**src/rtl/mult16_product_accumulator.sv**
```systemverilog
// ============================================================================
// mult16_product_accumulator
// ----------------------------------------------------------------------------
// Streaming multiply-accumulate back end for the combinational 16x16
// multiplier. It takes one unsigned product term per cycle and sums a group
// of terms (a dot product) into a wide accumulator. A group ends when a term
// tagged "last" is accepted. The finished sum is then held on a valid/ready
// result handshake until the consumer takes it.
//
// Optional feature (compile-time macro): SATURATE_ACC_EN
//   defined   : on carry-out the sum clamps to all-ones for the rest of the group
//   undefined : the sum wraps modulo 2^ACC_W
//   acc_ovf is a sticky overflow flag in both builds. The port list is the
//   same in both builds.
//
// Ports
//   clk        in   1       single clock, rising edge
//   rst        in   1       asynchronous active-high reset
//   product    in   PROD_W  unsigned product term
//   prod_valid in   1       product term valid
//   prod_last  in   1       term is the final one of the current group
//   prod_ready out  1       a term is accepted this cycle if prod_valid is high
//   acc_clear  in   1       synchronous abort/clear of the current group
//   acc_data   out  ACC_W   accumulated sum
//   acc_count  out  CNT_W   number of terms in acc_data (saturating)
//   acc_ovf    out  1       sticky overflow flag for the current group
//   acc_valid  out  1       acc_data holds a finished group
//   acc_ready  in   1       consumer takes the result
// ============================================================================
module mult16_product_accumulator #(
    parameter int PROD_W = 32,
    parameter int ACC_W  = 40,
    parameter int CNT_W  = 8
) (
    input  logic              clk,
    input  logic              rst,
    input  logic [PROD_W-1:0] product,
    input  logic              prod_valid,
    input  logic              prod_last,
    output logic              prod_ready,
    input  logic              acc_clear,
    output logic [ACC_W-1:0]  acc_data,
    output logic [CNT_W-1:0]  acc_count,
    output logic              acc_ovf,
    output logic              acc_valid,
    input  logic              acc_ready
);

    typedef enum logic [0:0] {
        ACCUM = 1'b0,
        HOLD  = 1'b1
    } state_t;

    state_t             state_q, state_d;
    logic [ACC_W-1:0]   acc_q,   acc_d;
    logic [CNT_W-1:0]   cnt_q,   cnt_d;
    logic               ovf_q,   ovf_d;

    // One extra bit on the adder exposes the carry out of ACC_W.
    logic [ACC_W:0]     sum_s;
    logic               carry_s;
    logic [ACC_W-1:0]   acc_next_s;
    logic               take_s;

    // Ready is gated by rst so no term slips in while reset is asserted.
    assign prod_ready = (state_q == ACCUM) && !acc_clear && !rst;
    assign take_s     = prod_valid && prod_ready;

    assign acc_data   = acc_q;
    assign acc_count  = cnt_q;
    assign acc_ovf    = ovf_q;
    assign acc_valid  = (state_q == HOLD);

    // Adder with overflow handling (wrap or clamp depending on the build).
    always_comb begin
        sum_s   = {1'b0, acc_q} + (ACC_W+1)'(product);
        carry_s = sum_s[ACC_W];
`ifdef SATURATE_ACC_EN
        // Once clamped, stay clamped until the group is consumed or cleared.
        if (carry_s || ovf_q) begin
            acc_next_s = {ACC_W{1'b1}};
        end else begin
            acc_next_s = sum_s[ACC_W-1:0];
        end
`else
        acc_next_s = sum_s[ACC_W-1:0];
`endif
    end

    // Next-state and datapath update; acc_clear overrides everything else.
    always_comb begin
        state_d = state_q;
        acc_d   = acc_q;
        cnt_d   = cnt_q;
        ovf_d   = ovf_q;
        if (acc_clear) begin
            state_d = ACCUM;
            acc_d   = '0;
            cnt_d   = '0;
            ovf_d   = 1'b0;
        end else begin
            case (state_q)
                ACCUM: begin
                    if (take_s) begin
                        acc_d = acc_next_s;
                        ovf_d = ovf_q | carry_s;
                        if (cnt_q != {CNT_W{1'b1}}) begin
                            cnt_d = cnt_q + CNT_W'(1);
                        end else begin
                            cnt_d = cnt_q;
                        end
                        if (prod_last) begin
                            state_d = HOLD;
                        end else begin
                            state_d = ACCUM;
                        end
                    end else begin
                        state_d = ACCUM;
                    end
                end
                HOLD: begin
                    if (acc_ready) begin
                        state_d = ACCUM;
                        acc_d   = '0;
                        cnt_d   = '0;
                        ovf_d   = 1'b0;
                    end else begin
                        state_d = HOLD;
                    end
                end
                default: begin
                    state_d = ACCUM;
                    acc_d   = '0;
                    cnt_d   = '0;
                    ovf_d   = 1'b0;
                end
            endcase
        end
    end

    // State and accumulator registers with asynchronous reset.
    always_ff @(posedge clk or posedge rst) begin
        if (rst) begin
            state_q <= ACCUM;
            acc_q   <= '0;
            cnt_q   <= '0;
            ovf_q   <= 1'b0;
        end else begin
            state_q <= state_d;
            acc_q   <= acc_d;
            cnt_q   <= cnt_d;
            ovf_q   <= ovf_d;
        end
    end

endmodule

```
**config.mk**
```make
export PLATFORM = asap7
export DESIGN_NAME = mult16_product_accumulator
export DESIGN_NICKNAME = d
export VERILOG_FILES = /design/src/rtl/mult16_product_accumulator.sv
export SDC_FILE = /design/constraint.sdc
export NUM_CORES = 1
export LEC_CHECK = 0
export ABC_CLOCK_PERIOD_IN_PS = 537
export BUFFER_PORTS_ARGS = -buffer_cell BUFx2_ASAP7_75t_R
export CORE_ASPECT_RATIO = 1.75
export CORE_MARGIN = 0.5
export CORE_UTILIZATION = 50
export CORNER = TC
export DETAILED_ROUTE_END_ITERATION = 10
export PLACE_DENSITY = 0.73
export SLEW_MARGIN = 5
export SYNTH_ARGS = -nofsm -noshare
export SYNTH_HDL_FRONTEND = slang
export SYNTH_SLANG_ARGS = --single-unit
```
**constraint.sdc**
```tcl
# times in ps, capacitances in fF
create_clock -name clk -period 537 [get_ports clk]
set_clock_uncertainty 10 [all_clocks]
set_input_delay 26.85 -clock clk [delete_from_list [all_inputs] [get_ports clk]]
set_output_delay 26.85 -clock clk [all_outputs]
set_load 1 [all_outputs]
```
# --- Word level (Yosys, flattened, before mapping) ---
# Index checks and enable logic that the tools add are counted.
# W data, S select, Z words.
totals:
  regBits: 50
  latch_bits: 0
  ramBits: 0
  romBits: 0
  inputBits: 38
  out_inout_bits: 51
  elab_cells: 37
  memories: 0
classes:
  n_addsub: 2
  multipliers: 0
  n_div: 0
  n_lt_le_gt_ge: 0
  n_eq_ne: 4
  shifts: 0
  muxes: 18
  n_bitwise: 2
  reduce_logical: 7
ops:
  columns: ["cell", "count"]
  rows:
  - ["$mux W40", 3]
  - ["$pmux W40 S2", 1]
  - ["$add A40 B32 Y41", 1]
  - ["$mux W8", 4]
  - ["$pmux W8 S2", 1]
  - ["$add A8 B1 Y8 const B", 1]
  - ["$ne A8 B8 Y1 const B", 1]
  - ["$mux W1", 7]
  - ["$ne A3 B3 Y1 const B", 2]
  - ["$pmux W1 S2", 2]
  - ["$logic_and A1 B1 Y1", 3]
  - ["$ne A3 B2 Y1 const B", 1]
  - ["$reduce_and A3 Y1", 1]
  - ["$logic_not A1 Y1", 2]
  - ["$reduce_and A2 Y1", 1]
  - ["$not A1 Y1", 1]
  - ["$or A1 B1 Y1", 1]

# --- Logic depth before layout (Yosys ltp) ---
# Gate-level depths: netlist of run 1.
depth:
  ltp_word: 7
  depth_mapped: 10
  depth_no_buf: 9

# --- Worst setup path after synthesis of run 1 ---
# No wires, ideal clock.
synth_timing:
  path_kind: "in2reg"
  startpoint: "in rst"
  endpoint: "reg cnt_q[4], in the netlist acc_count[4]"
  setup_time_ps: 20.7
  t_arrival_ps: 425.5
  required_time_ps: 506.3
  slack_ps: 80.7
  path_stages: 9
  n_path_buf: 1
  path_cell_list: "INVx1 -> AND4x1 -> OR2x2 -> BUFx2 -> NAND2x1 -> OR3x1 -> OR3x1 -> NAND2x1 -> AND3x1"
synth_between:
  elab_chain_cells: 5
synth_lines:
  columns: ["element", "line", "source"]
  rows:
  - ["start, declared", "36", "input logic rst,"]
  - ["$logic_not A1 Y1 (no line)", null, null]
  - ["$logic_and A1 B1 Y1", "66", "assign prod_ready = (state_q == ACCUM) && !acc_clear && !rst;"]
  - ["$logic_and A1 B1 Y1", "67", "assign take_s = prod_valid && prod_ready;"]
  - ["$ne A3 B3 Y1 (no line)", null, null]
  - ["$reduce_and A3 Y1 (no line)", null, null]
  - ["end signal, assigned", "151", "cnt_q <= cnt_d;"]
  - ["end, declared", "56", "logic [CNT_W-1:0] cnt_q, cnt_d;"]
# Every way passes these cells.
# A chain may end at the register's enable or synchronous reset.

# --- Worst setup path after layout of run 1 ---
layout_timing:
  startpoint: "reg acc_q[3], in the netlist acc_data[3]"
  endpoint: "reg acc_q[20], in the netlist acc_data[20]"
layout_between:
  elab_chain_cells: 4
layout_lines:
  columns: ["element", "line", "source"]
  rows:
  - ["start, declared", "55", "logic [ACC_W-1:0] acc_q, acc_d;"]
  - ["start signal, assigned", "145", "acc_q <= '0;"]
  - ["start signal, assigned", "150", "acc_q <= acc_d;"]
  - ["$add A40 B32 Y41", "76", "sum_s = {1'b0, acc_q} + (ACC_W+1)'(product);"]
  - ["$mux W40", "104", "if (take_s) begin"]
  - ["$pmux W40 S2", "102", "case (state_q)"]
  - ["$mux W40", "96", "if (acc_clear) begin"]
# Every way passes these cells. The select of a mux whose other input is x is not followed.

==> impl_metrics.tcl, run 1 <==
set metrics [dict create \
    status "complete, no violations" \
    drv_cap 0 \
    crit_path_end_kind "flop" \
    grt_max_degree 51 \
    cts_buffers 5 \
    cts_root_buffer "BUFx4" \
    yosysTopAreaCell "DFFASRHQNx1" \
    worst_slack_ps 135 \
    diodes 0 \
    seq_area_frac_synth_pct 23.5 \
    required_ps 574 \
    synth_xor_area_share_pct 11.2 \
    die_y_um 17.8 \
    clk_pin_slew_worst_paths_ps 32 \
    grt_pass1_vias 6553 \
    synthesis.area_um2 80.5 \
    core_area_um2 159 \
    via_per_inst 7.52 \
    avgRoutedWirePerCell_um 2.23 \
    finalPower_mw 0.512 \
    finalCritPeriodShare_pct 74.8 \
    cts_sinks 50 \
    critPathArrivalTime_ps 438 \
    worstSetupStartpointType "flop" \
    hp-class "in -> reg" \
    detailedPlace.worstSlack_ps 139 \
    synth_fa_ha_area_share_pct 1.63 \
    vias 6880 \
    drtIter0Drc 193 \
    final_core_util_pct 58.3 \
    dp_hpwl_um 1610 \
    drive_gt1_share_pct 44.0 \
    crit_top_cell "AO21x1" \
    remaining_drc_errors 0 \
    crit_family "compound AO/OA/AOI/OAI gates" \
    num_rows 62 \
    slew_headroom_pct 49.5 \
    finalNetCount 829 \
    cp_cell_sequence "XNOR2x1, AND2x2, AO32x1, AO21x1, OA211x2, AO221x1, XOR2x2, AND3x1, AO21x1" \
    grt_setup_unrepaired "no" \
    grt_pass1_wl_um 3170 \
    yosysWarnings 1 \
    drt-m2-wl_um 567 \
    clkLatencyLatePin_ps 63 \
    post_dp_cell_area_um2 91.6 \
    finalSetupViolCount 0 \
    yosys.area_share.simple_pct 25.7 \
    die_w_um 10.6 \
    worst_pin_slew_ps 162 \
    ioPinCount 89 \
    place_inst 901 \
    dr.pass1.iters 5 \
    drv_slew 0 \
    timing.fmax_mhz 2490 \
    final_hold_viol_count 0 \
    ant_nets 0 \
    final_area_um2 92.8 \
    final_common_cell "BUFx2" \
    cts_max_level 2 \
    crit_type "reg -> reg" \
    synth_async_sr_flop_share_pct 100 \
    synthTopCellsByArea "DFFASRHQNx1 24%, XNOR2x2 10%, AND2x2 7.1%" \
    m3_length_um 1210 \
    whs_ps 1.99 \
    slowest_stage "DFFASRHQNx1" \
    track_usage_pct 13.3 \
    yosys_register_bits 50 \
    power.density_mw_per_mm2 5520 \
    synth_compound_area_share_pct 31.5 \
    critPathMaxStageDelay_ps 87 \
    syn2layout_area_growth_pct 15.3 \
    stdcell_count 915 \
    tns_ps 0 \
    final_cell_mix "95 x BUFx2, 65 x AND2x2, 60 x AO21x1" \
    wl_m4_um 147 \
    die_area_um2 188 \
    cts_tree "done" \
    synthCells 655 \
    overflow 0 \
    ir_drop_uv 2150 \
    synth.distinct_cells 39 \
    leakage_nw 74.2 \
    wirelength_um 2040 \
    port_buffers 88 \
    synth_comb_area_leader "compound AO/OA/AOI/OAI gates" \
    fin_crit_ps 402 \
    start_util_pct 50.6 \
    clockBufferDepth 2 \
    synth_ff_type "DFFASRHQNx1" \
    yosysTopAreaCellShare_pct 23.5 \
    cp_max_fo 4 \
    finalWeightedCongestion 0.616 \
    syn_area_per_cell_um2 0.123 \
    path_buf_inv 0 \
]
-- state kept, by name (all words and copies together), names as in the netlist --
signal / count
acc_count: 8
acc_data: 40
acc_ovf: 1
acc_valid: 1
-- worst min-delay path, delay by kind of cell --
family,cells,cell delay [ps]
AO/OA/AOI/OAI,2,49
buffers and inverters,1,15
-- Yosys cell counts, types with 3 or more instances --
cell type    number
XOR2x2            4
AO31x2            3
NOR3x1            3
AOI211x1          6
AOI21x1          15
AND3x1           44
AO32x1            9
BUFx2            18
AND2x2           65
OR2x2            21
OAI21x1          26
NAND3x1           5
DFFASRHQNx1      50
OR4x1             9
OA31x2            5
AO21x1           60
OR3x1            22
INVx2            10
OA211x2          32
OA21x2           31
MAJx2            10
NOR2x1           12
AO221x1          12
NAND2x1          30
BUFx3             3
INVx3             4
AND4x1            6
INVx1            60
AO22x1           13
XNOR2x2          50
AND5x1            3
OR5x1             5
-- repair_timing --
item	CTS	global route
hold endpoints to repair	4	0
hold buffers	7	0
setup buffers	0	0
resized for setup	0	0
-- path summary, 6_finish.rpt --
path / from / endpoint / slack, ps / cells past startpoint
max in group asynchronous: rst / acc_data[11] / 470 / 3
min: acc_clear / acc_ovf / 2 / 3
min reg2reg: acc_ovf / acc_ovf / 48 / 1
max: acc_data[3] / acc_data[20] / 135 / 9
max reg2reg: acc_data[3] / acc_data[20] / 135 / 9
min in group asynchronous: rst / acc_data[37] / 9 / 3
-- power by group --
part	internal (mW)	switching (mW)	total (mW)
combinational	0.163	0.161	0.324
sequential	0.0999	0.0281	0.128
clock	0.0189	0.0407	0.0596
-- cell type report --
class | count | area [um2]
tie cells | 50 | 2.19
fillers | 922 | 66.3
repair buffers | 101 | 7.45
inverters | 74 | 3.51
clock inverters | 2 | 0.175
multi-input cells | 509 | 56.4
flip-flops and latches | 50 | 19.0
well taps | 124 | 3.62
clock buffers | 5 | 0.510
-- logic make-up after synthesis --
logic type / count (synthesis)
AOI/OAI and AO/OA: 218
and+or+nand+nor: 225
DFF: 50
other: 1
xor gates and xnor gates: 56
adders and majority gates: 10
buffers and inverters: 95
-- layer usage --
layer  vias up  track usage [%]  share of wire (%)
M1        2552                -                  -
M2        3789             23.2                 28
M3         447             32.6                 59
M4          92             1.95                7.2
M5           0             5.38                5.4
M6           0                0                  0
M7           -                0                  0
Power figures use the tool's default switching activity.
==> run 2: changes to the inputs <==
- ABC_AREA: default -> 1
- ABC_CLOCK_PERIOD_IN_PS: 537 -> 325
- PLACE_DENSITY: 0.73 -> 0.75
- clock period: 537 -> 325 ps (I/O delays scaled with it)
==> impl_metrics.tcl, run 2 <==
set metrics [dict create \
    cts_tree "done" \
    start_util_pct 51.0 \
    rr_worst_depth 9 \
    wirelength_um 2170 \
    final_core_util_pct 63.1 \
    synth.distinct_cells 31 \
    finalSetupViolCount 6 \
    diodes 0 \
    cts_max_level 2 \
    synthTopCellsByArea "DFFASRHQNx1 21%, OAI21x1 14%, AOI21x1 12%" \
    synth_async_sr_flop_share_pct 100 \
    crit_type "reg -> reg" \
    crit_end "acc_data[22]" \
    syn_area_per_cell_um2 0.112 \
    largest_reg_flops 40 \
    violations "negative setup slack" \
    grt_pass1_vias 7267 \
    cp_max_fo 4 \
    syn2layout_area_growth_pct 23.8 \
    ir_drop_uv 2320 \
    vias 7463 \
    die_w_um 11.2 \
    ioPinCount 89 \
    core_area_um2 177 \
    seq_area_frac_synth_pct 21.0 \
    finalWeightedCongestion 0.600 \
    crit_path_end_kind "flop" \
    drv_slew 0 \
    clockBufferDepth 2 \
    via_per_inst 6.35 \
    synth_ff_type "DFFASRHQNx1" \
    fill_cells 1068 \
    die_area_um2 210 \
    avgRoutedWirePerCell_um 1.84 \
    r2r_slack_ps -5 \
    remaining_drc_errors 0 \
    fin_crit_ps 330 \
    required_ps 358 \
    die_y_um 18.8 \
    netlist_top_cells_count "131 x INVx1, 119 x NAND2x1, 110 x OAI21x1, 90 x AOI21x1, 89 x NOR2x1" \
    finalCritPeriodShare_pct 102 \
    timing.fmax_mhz 3030 \
    finalPower_mw 0.584 \
    grt_max_degree 52 \
    yosysTopAreaCell "DFFASRHQNx1" \
    synthesis.area_um2 90.3 \
    hp-class "in -> reg" \
    r2r-end "acc_data[22]" \
    port_buffers 88 \
    grt_pass1_wl_um 3370 \
    cp-startpoint "acc_data[3]" \
    overflow 0 \
    worstSetupStartpointType "flop" \
    drv_cap 0 \
    num_rows 65 \
    yosysTopAreaCellShare_pct 21.0 \
    cts_root_buffer "BUFx4" \
    dr.pass1.iters 3 \
    yosys_register_bits 50 \
    r2r_start "acc_data[3]" \
    yosysMostFrequentCell "INVx1" \
    final_common_cell "INVx1" \
    slew_headroom_pct 45.0 \
    final_hold_viol_count 0 \
    finalNetCount 1083 \
    drtIter0Drc 72 \
    dp_hpwl_um 1840 \
    worst_slack_ps -5.22 \
    power.density_mw_per_mm2 5220 \
    synthCells 808 \
    final_cell_mix "129 x INVx1, 114 x BUFx2, 112 x NAND2x1" \
    worst_pin_slew_ps 176 \
    cts_sinks 50 \
    hold_start "product[17]" \
    track_usage_pct 13.0 \
    yosysWarnings 1 \
    ant_nets 0 \
    post_dp_cell_area_um2 106 \
    clk_pin_slew_worst_paths_ps 32 \
    status "finished with violations" \
    critPathArrivalTime_ps 363 \
    final_area_um2 112 \
    cts_buffers 5 \
    grt_setup_unrepaired "yes" \
    drive_gt1_share_pct 33.2 \
    clkLatencyLatePin_ps 62 \
    leakage_nw 96.5 \
]
## run 2: cell count changes in the layout (fill, tap and decap cells not counted), moves of 26 or more
cell     delta
OAI21x1    +84
NAND2x1    +82
NOR2x1     +74
BUFx3      +73
AND3x1     -31
AOI21x1    +75
OA211x2    -31
INVx1      +70
AO21x1     -32
AND2x2     -28
OA21x2     -26
## run 2: layout make-up
| cell class | instances | area (um2) | area share (%) |
|---|---|---|---|
| Clock buffer | 6 | 0.685 | 0.613 |
| Clock inverter | 2 | 0.204 | 0.183 |
| Inverter | 154 | 7.12 | 6.36 |
| Multi-Input combinational cell | 589 | 63.4 | 56.7 |
| Sequential cell | 50 | 19.0 | 17.0 |
| Tap cell | 130 | 3.79 | 3.39 |
| Tie cell | 50 | 2.19 | 1.96 |
| Timing Repair Buffer | 195 | 15.5 | 13.9 |
## run 2: worst max-delay path, stage by stage (launching register included)
cell,delay [ps]
DFFASRHQNx1,76
XOR2x2,41
NOR2x1,20
AOI21x1,25
OAI21x1,30
AOI21x1,29
OAI21x1,28
BUFx3,25
NOR2x1,11
OAI22x1,13
## run 2: logic make-up after synthesis
kind of cell             Yosys count  share of synthesized area [%]
other                              1                         0.0484
adder cells (fa/ha/maj)            1                          0.145
flip-flops                        50                           21.0
AND/OR/NAND/NOR                  287                           29.0
AO/OA/AOI/OAI                    257                           32.5
buffers and inverters            169                           9.65
XOR/XNOR                          43                           7.63
## run 2: worst min-delay path by stage
stage / slack [ps] / to / cells after the start
CTS: 0.02 / acc_data[1] / 4
finish: 3 / acc_data[17] / 5
detailed placement: 30 / acc_valid / 2
global route: 1 / acc_data[4] / 4
floorplan: 13 / acc_valid / 1
global placement: 30 / acc_valid / 2
## run 2: through the flow
step,hold slack (ps),TNS [ps],std cells,setup slack [ps]
2_1_floorplan,12.6,0,857,9.74
3_3_place_gp,30.3,0,1114,3.39
3_5_place_dp,30.3,-1.80,1114,-1.80
4_1_cts,0.0169,-3.09,1151,-1.51
5_1_grt,1.17,-86.5,1176,-12.1
6_report,2.75,-14.2,1176,-5.22
## run 2: power breakdown
part	leakage, nW	switching (mW)	internal [mW]
registers	7.33	0.00971	0.124
clock network	1.09	0.0677	0.0422
logic	88.1	0.207	0.133
total	96.5	0.284	0.300
## run 2: what timing repair did
| action | CTS | global route |
|---|---|---|
| setup buffers | 4 | 23 |
| pin swaps | 6 | 37 |
| resized for setup | 4 | 10 |
| hold buffers | 25 | 1 |
| endpoints found under the hold margin | 49 | 1 |
| endpoints found under the setup margin | 8 | 27 |
| cloned | 0 | 1 |
## run 2: per-layer routing
layer  vias up  track usage [%]  routed length [um]
M3         323             34.4                1380
M5           0             2.93                  57
M4          77             1.30                 125
M7           -                0                   0
M6           0                0                   0
M1        2998                -                   -
M2        4065             22.3                 607
==> run 3: changes to the inputs <==
- ABC_CLOCK_PERIOD_IN_PS: 325 -> 360
- CTS_BUF_LIST: default -> BUFx16f_ASAP7_75t_R
- PLACE_DENSITY: 0.75 -> 0.72
- clock period: 325 -> 360 ps (I/O delays scaled with it)
==> impl_metrics.tcl, run 3 (same netlist as run 2, synthesis figures left out) <==
set metrics [dict create \
    status "complete, no violations" \
    crit_type "reg -> reg" \
    drv_cap 0 \
    top_layer "M5" \
    port_buffers 88 \
    num_rows 65 \
    switching_share_pct 45.6 \
    wirelength_um 2100 \
    grt_setup_unrepaired "no" \
    combinationalPowerShare_pct 47.2 \
    slowest_stage "DFFASRHQNx1" \
    die_w_um 11.2 \
    final_core_util_pct 58.9 \
    ioPinCount 89 \
    clkLatencyLatePin_ps 44 \
    cts_buffers 5 \
    register_area_um2 19.0 \
    cts_root_buffer "BUFx16f" \
    grt_pass1_wl_um 3250 \
    drive_gt1_share_pct 25.5 \
    m3_length_um 1290 \
    cp_max_fo 4 \
    final_cell_mix "130 x INVx1, 119 x NAND2x1, 110 x OAI21x1" \
    track_usage_pct 12.6 \
    critPathArrivalTime_ps 357 \
    clk_pin_slew_worst_paths_ps 14 \
    core_area_um2 177 \
    worstSetupStartpointType "flop" \
    grt_max_degree 52 \
    multi_input_area_um2 62.6 \
    wl_m4_um 104 \
    cts_max_level 2 \
    r2r_slack_ps 17 \
    cp-startpoint "acc_data[9]" \
    finalPower_mw 0.566 \
    slew_headroom_pct 45.0 \
    hold_start "acc_ready" \
    crit_path_end_kind "flop" \
    fill_cells 1111 \
    path_buf_inv 2 \
    avgRoutedWirePerCell_um 1.94 \
    cp_cell_sequence "BUFx3, INVx2, NAND2x1, AOI21x1, AOI21x1, OAI21x1, AOI21x1, OAI21x1, AOI21x1, OAI21x1, NOR2x1" \
    drv_slew 0 \
    remaining_drc_errors 0 \
    r2r_start "acc_data[9]" \
    cts_resized 0 \
    ant_nets 0 \
    timing.fmax_mhz 2910 \
    stdcell_count 1085 \
    worst_pin_slew_ps 176 \
    ir_drop_uv 2770 \
    die_y_um 18.8 \
    place_inst 1074 \
    start_util_pct 51.0 \
    final_hold_viol_count 0 \
    syn2layout_area_growth_pct 15.5 \
    finalWeightedCongestion 0.607 \
    largest_reg_flops 40 \
    fin_crit_ps 343 \
    drt-m2-wl_um 607 \
    required_ps 374 \
    switchingPower_mw 0.258 \
    cts_tree "done" \
    finalSetupViolCount 0 \
    vias 7038 \
    grt_pass1_vias 6846 \
    clockBufferDepth 2 \
    hp-class "in -> reg" \
    p_seq_share_pct 22.0 \
    die_area_um2 210 \
    final_common_cell "INVx1" \
    via_per_inst 6.49 \
    diodes 0 \
    cts_sinks 50 \
    crit_family "compound AO/OA/AOI/OAI gates" \
    dp_hpwl_um 1790 \
    drtIter0Drc 95 \
    leakage_nw 84.6 \
    cts_setup_buffers 0 \
    tns_ps 0 \
    crit_top_cell "AOI21x1" \
    finalNetCount 992 \
    critPathMaxStageDelay_ps 70 \
    clockPowerShare_pct 30.7 \
    overflow 0 \
    power.density_mw_per_mm2 5430 \
    dr.pass1.iters 5 \
    finalCritPeriodShare_pct 95.4 \
    intPower_mw 0.308 \
]
==> run 3: cell type report <==
cell class                 instances  share of cell area [%]
clock inverter                     3                   0.251
clock buffer                       5                    1.54
sequential                        50                    18.2
tie                               50                    2.10
inverter                         154                    6.80
tap                              130                    3.63
multi-input combinational        588                    60.0
timing repair buffer             105                    7.53
==> run 3: stage by stage <==
stage	setup WS (ps)	hold WS (ps)	cell area, um2
after global placement	22.7	31.7	102
after CTS	19.8	11.5	104
after floorplan	44.7	14.3	92.5
final	16.6	14.0	104
after detailed placement	20.6	32.1	102
after global routing	7.17	13.1	104
==> run 3: path summary, 6_finish.rpt <==
| path | to | cells after the start |
|---|---|---|
| worst max-delay path | acc_data[38] | 11 |
| worst min-delay path | acc_valid | 4 |
| worst max register to register | acc_data[38] | 11 |
| worst min register to register | acc_data[39] | 1 |
| max in group asynchronous | acc_data[17] | 3 |
| min in group asynchronous | acc_data[31] | 3 |
==> run 3: metal layers <==
layer,vias up,global-route usage [%]
M7,-,0
M3,303,32.4
M1,2815,-
M6,0,0
M4,89,1.40
M2,3831,21.7
M5,0,4.30
==> run 3: timing repair <==
action	in CTS	in global routing
hold endpoints to repair	1	0
setup endpoints to repair	0	0
hold buffers	3	0
==> run 3: power groups by stage <==
stage          sequential [mW]  clock, mW  combinational (mW)
2_1_floorplan            0.125          0               0.220
4_1_cts                  0.125      0.175               0.268
3_3_place_gp             0.127          0               0.265
5_1_grt                  0.125      0.181               0.280
6_report                 0.125      0.174               0.268
3_5_place_dp             0.127          0               0.266
==> run 3: worst reg2reg max path: cells and delay by family, from the launching register on <==
family	cells	stage delay [ps]
flip-flops	1	70
AND/OR/NAND/NOR	2	36
AO/OA/AOI/OAI	7	169
buffers and inverters	2	39
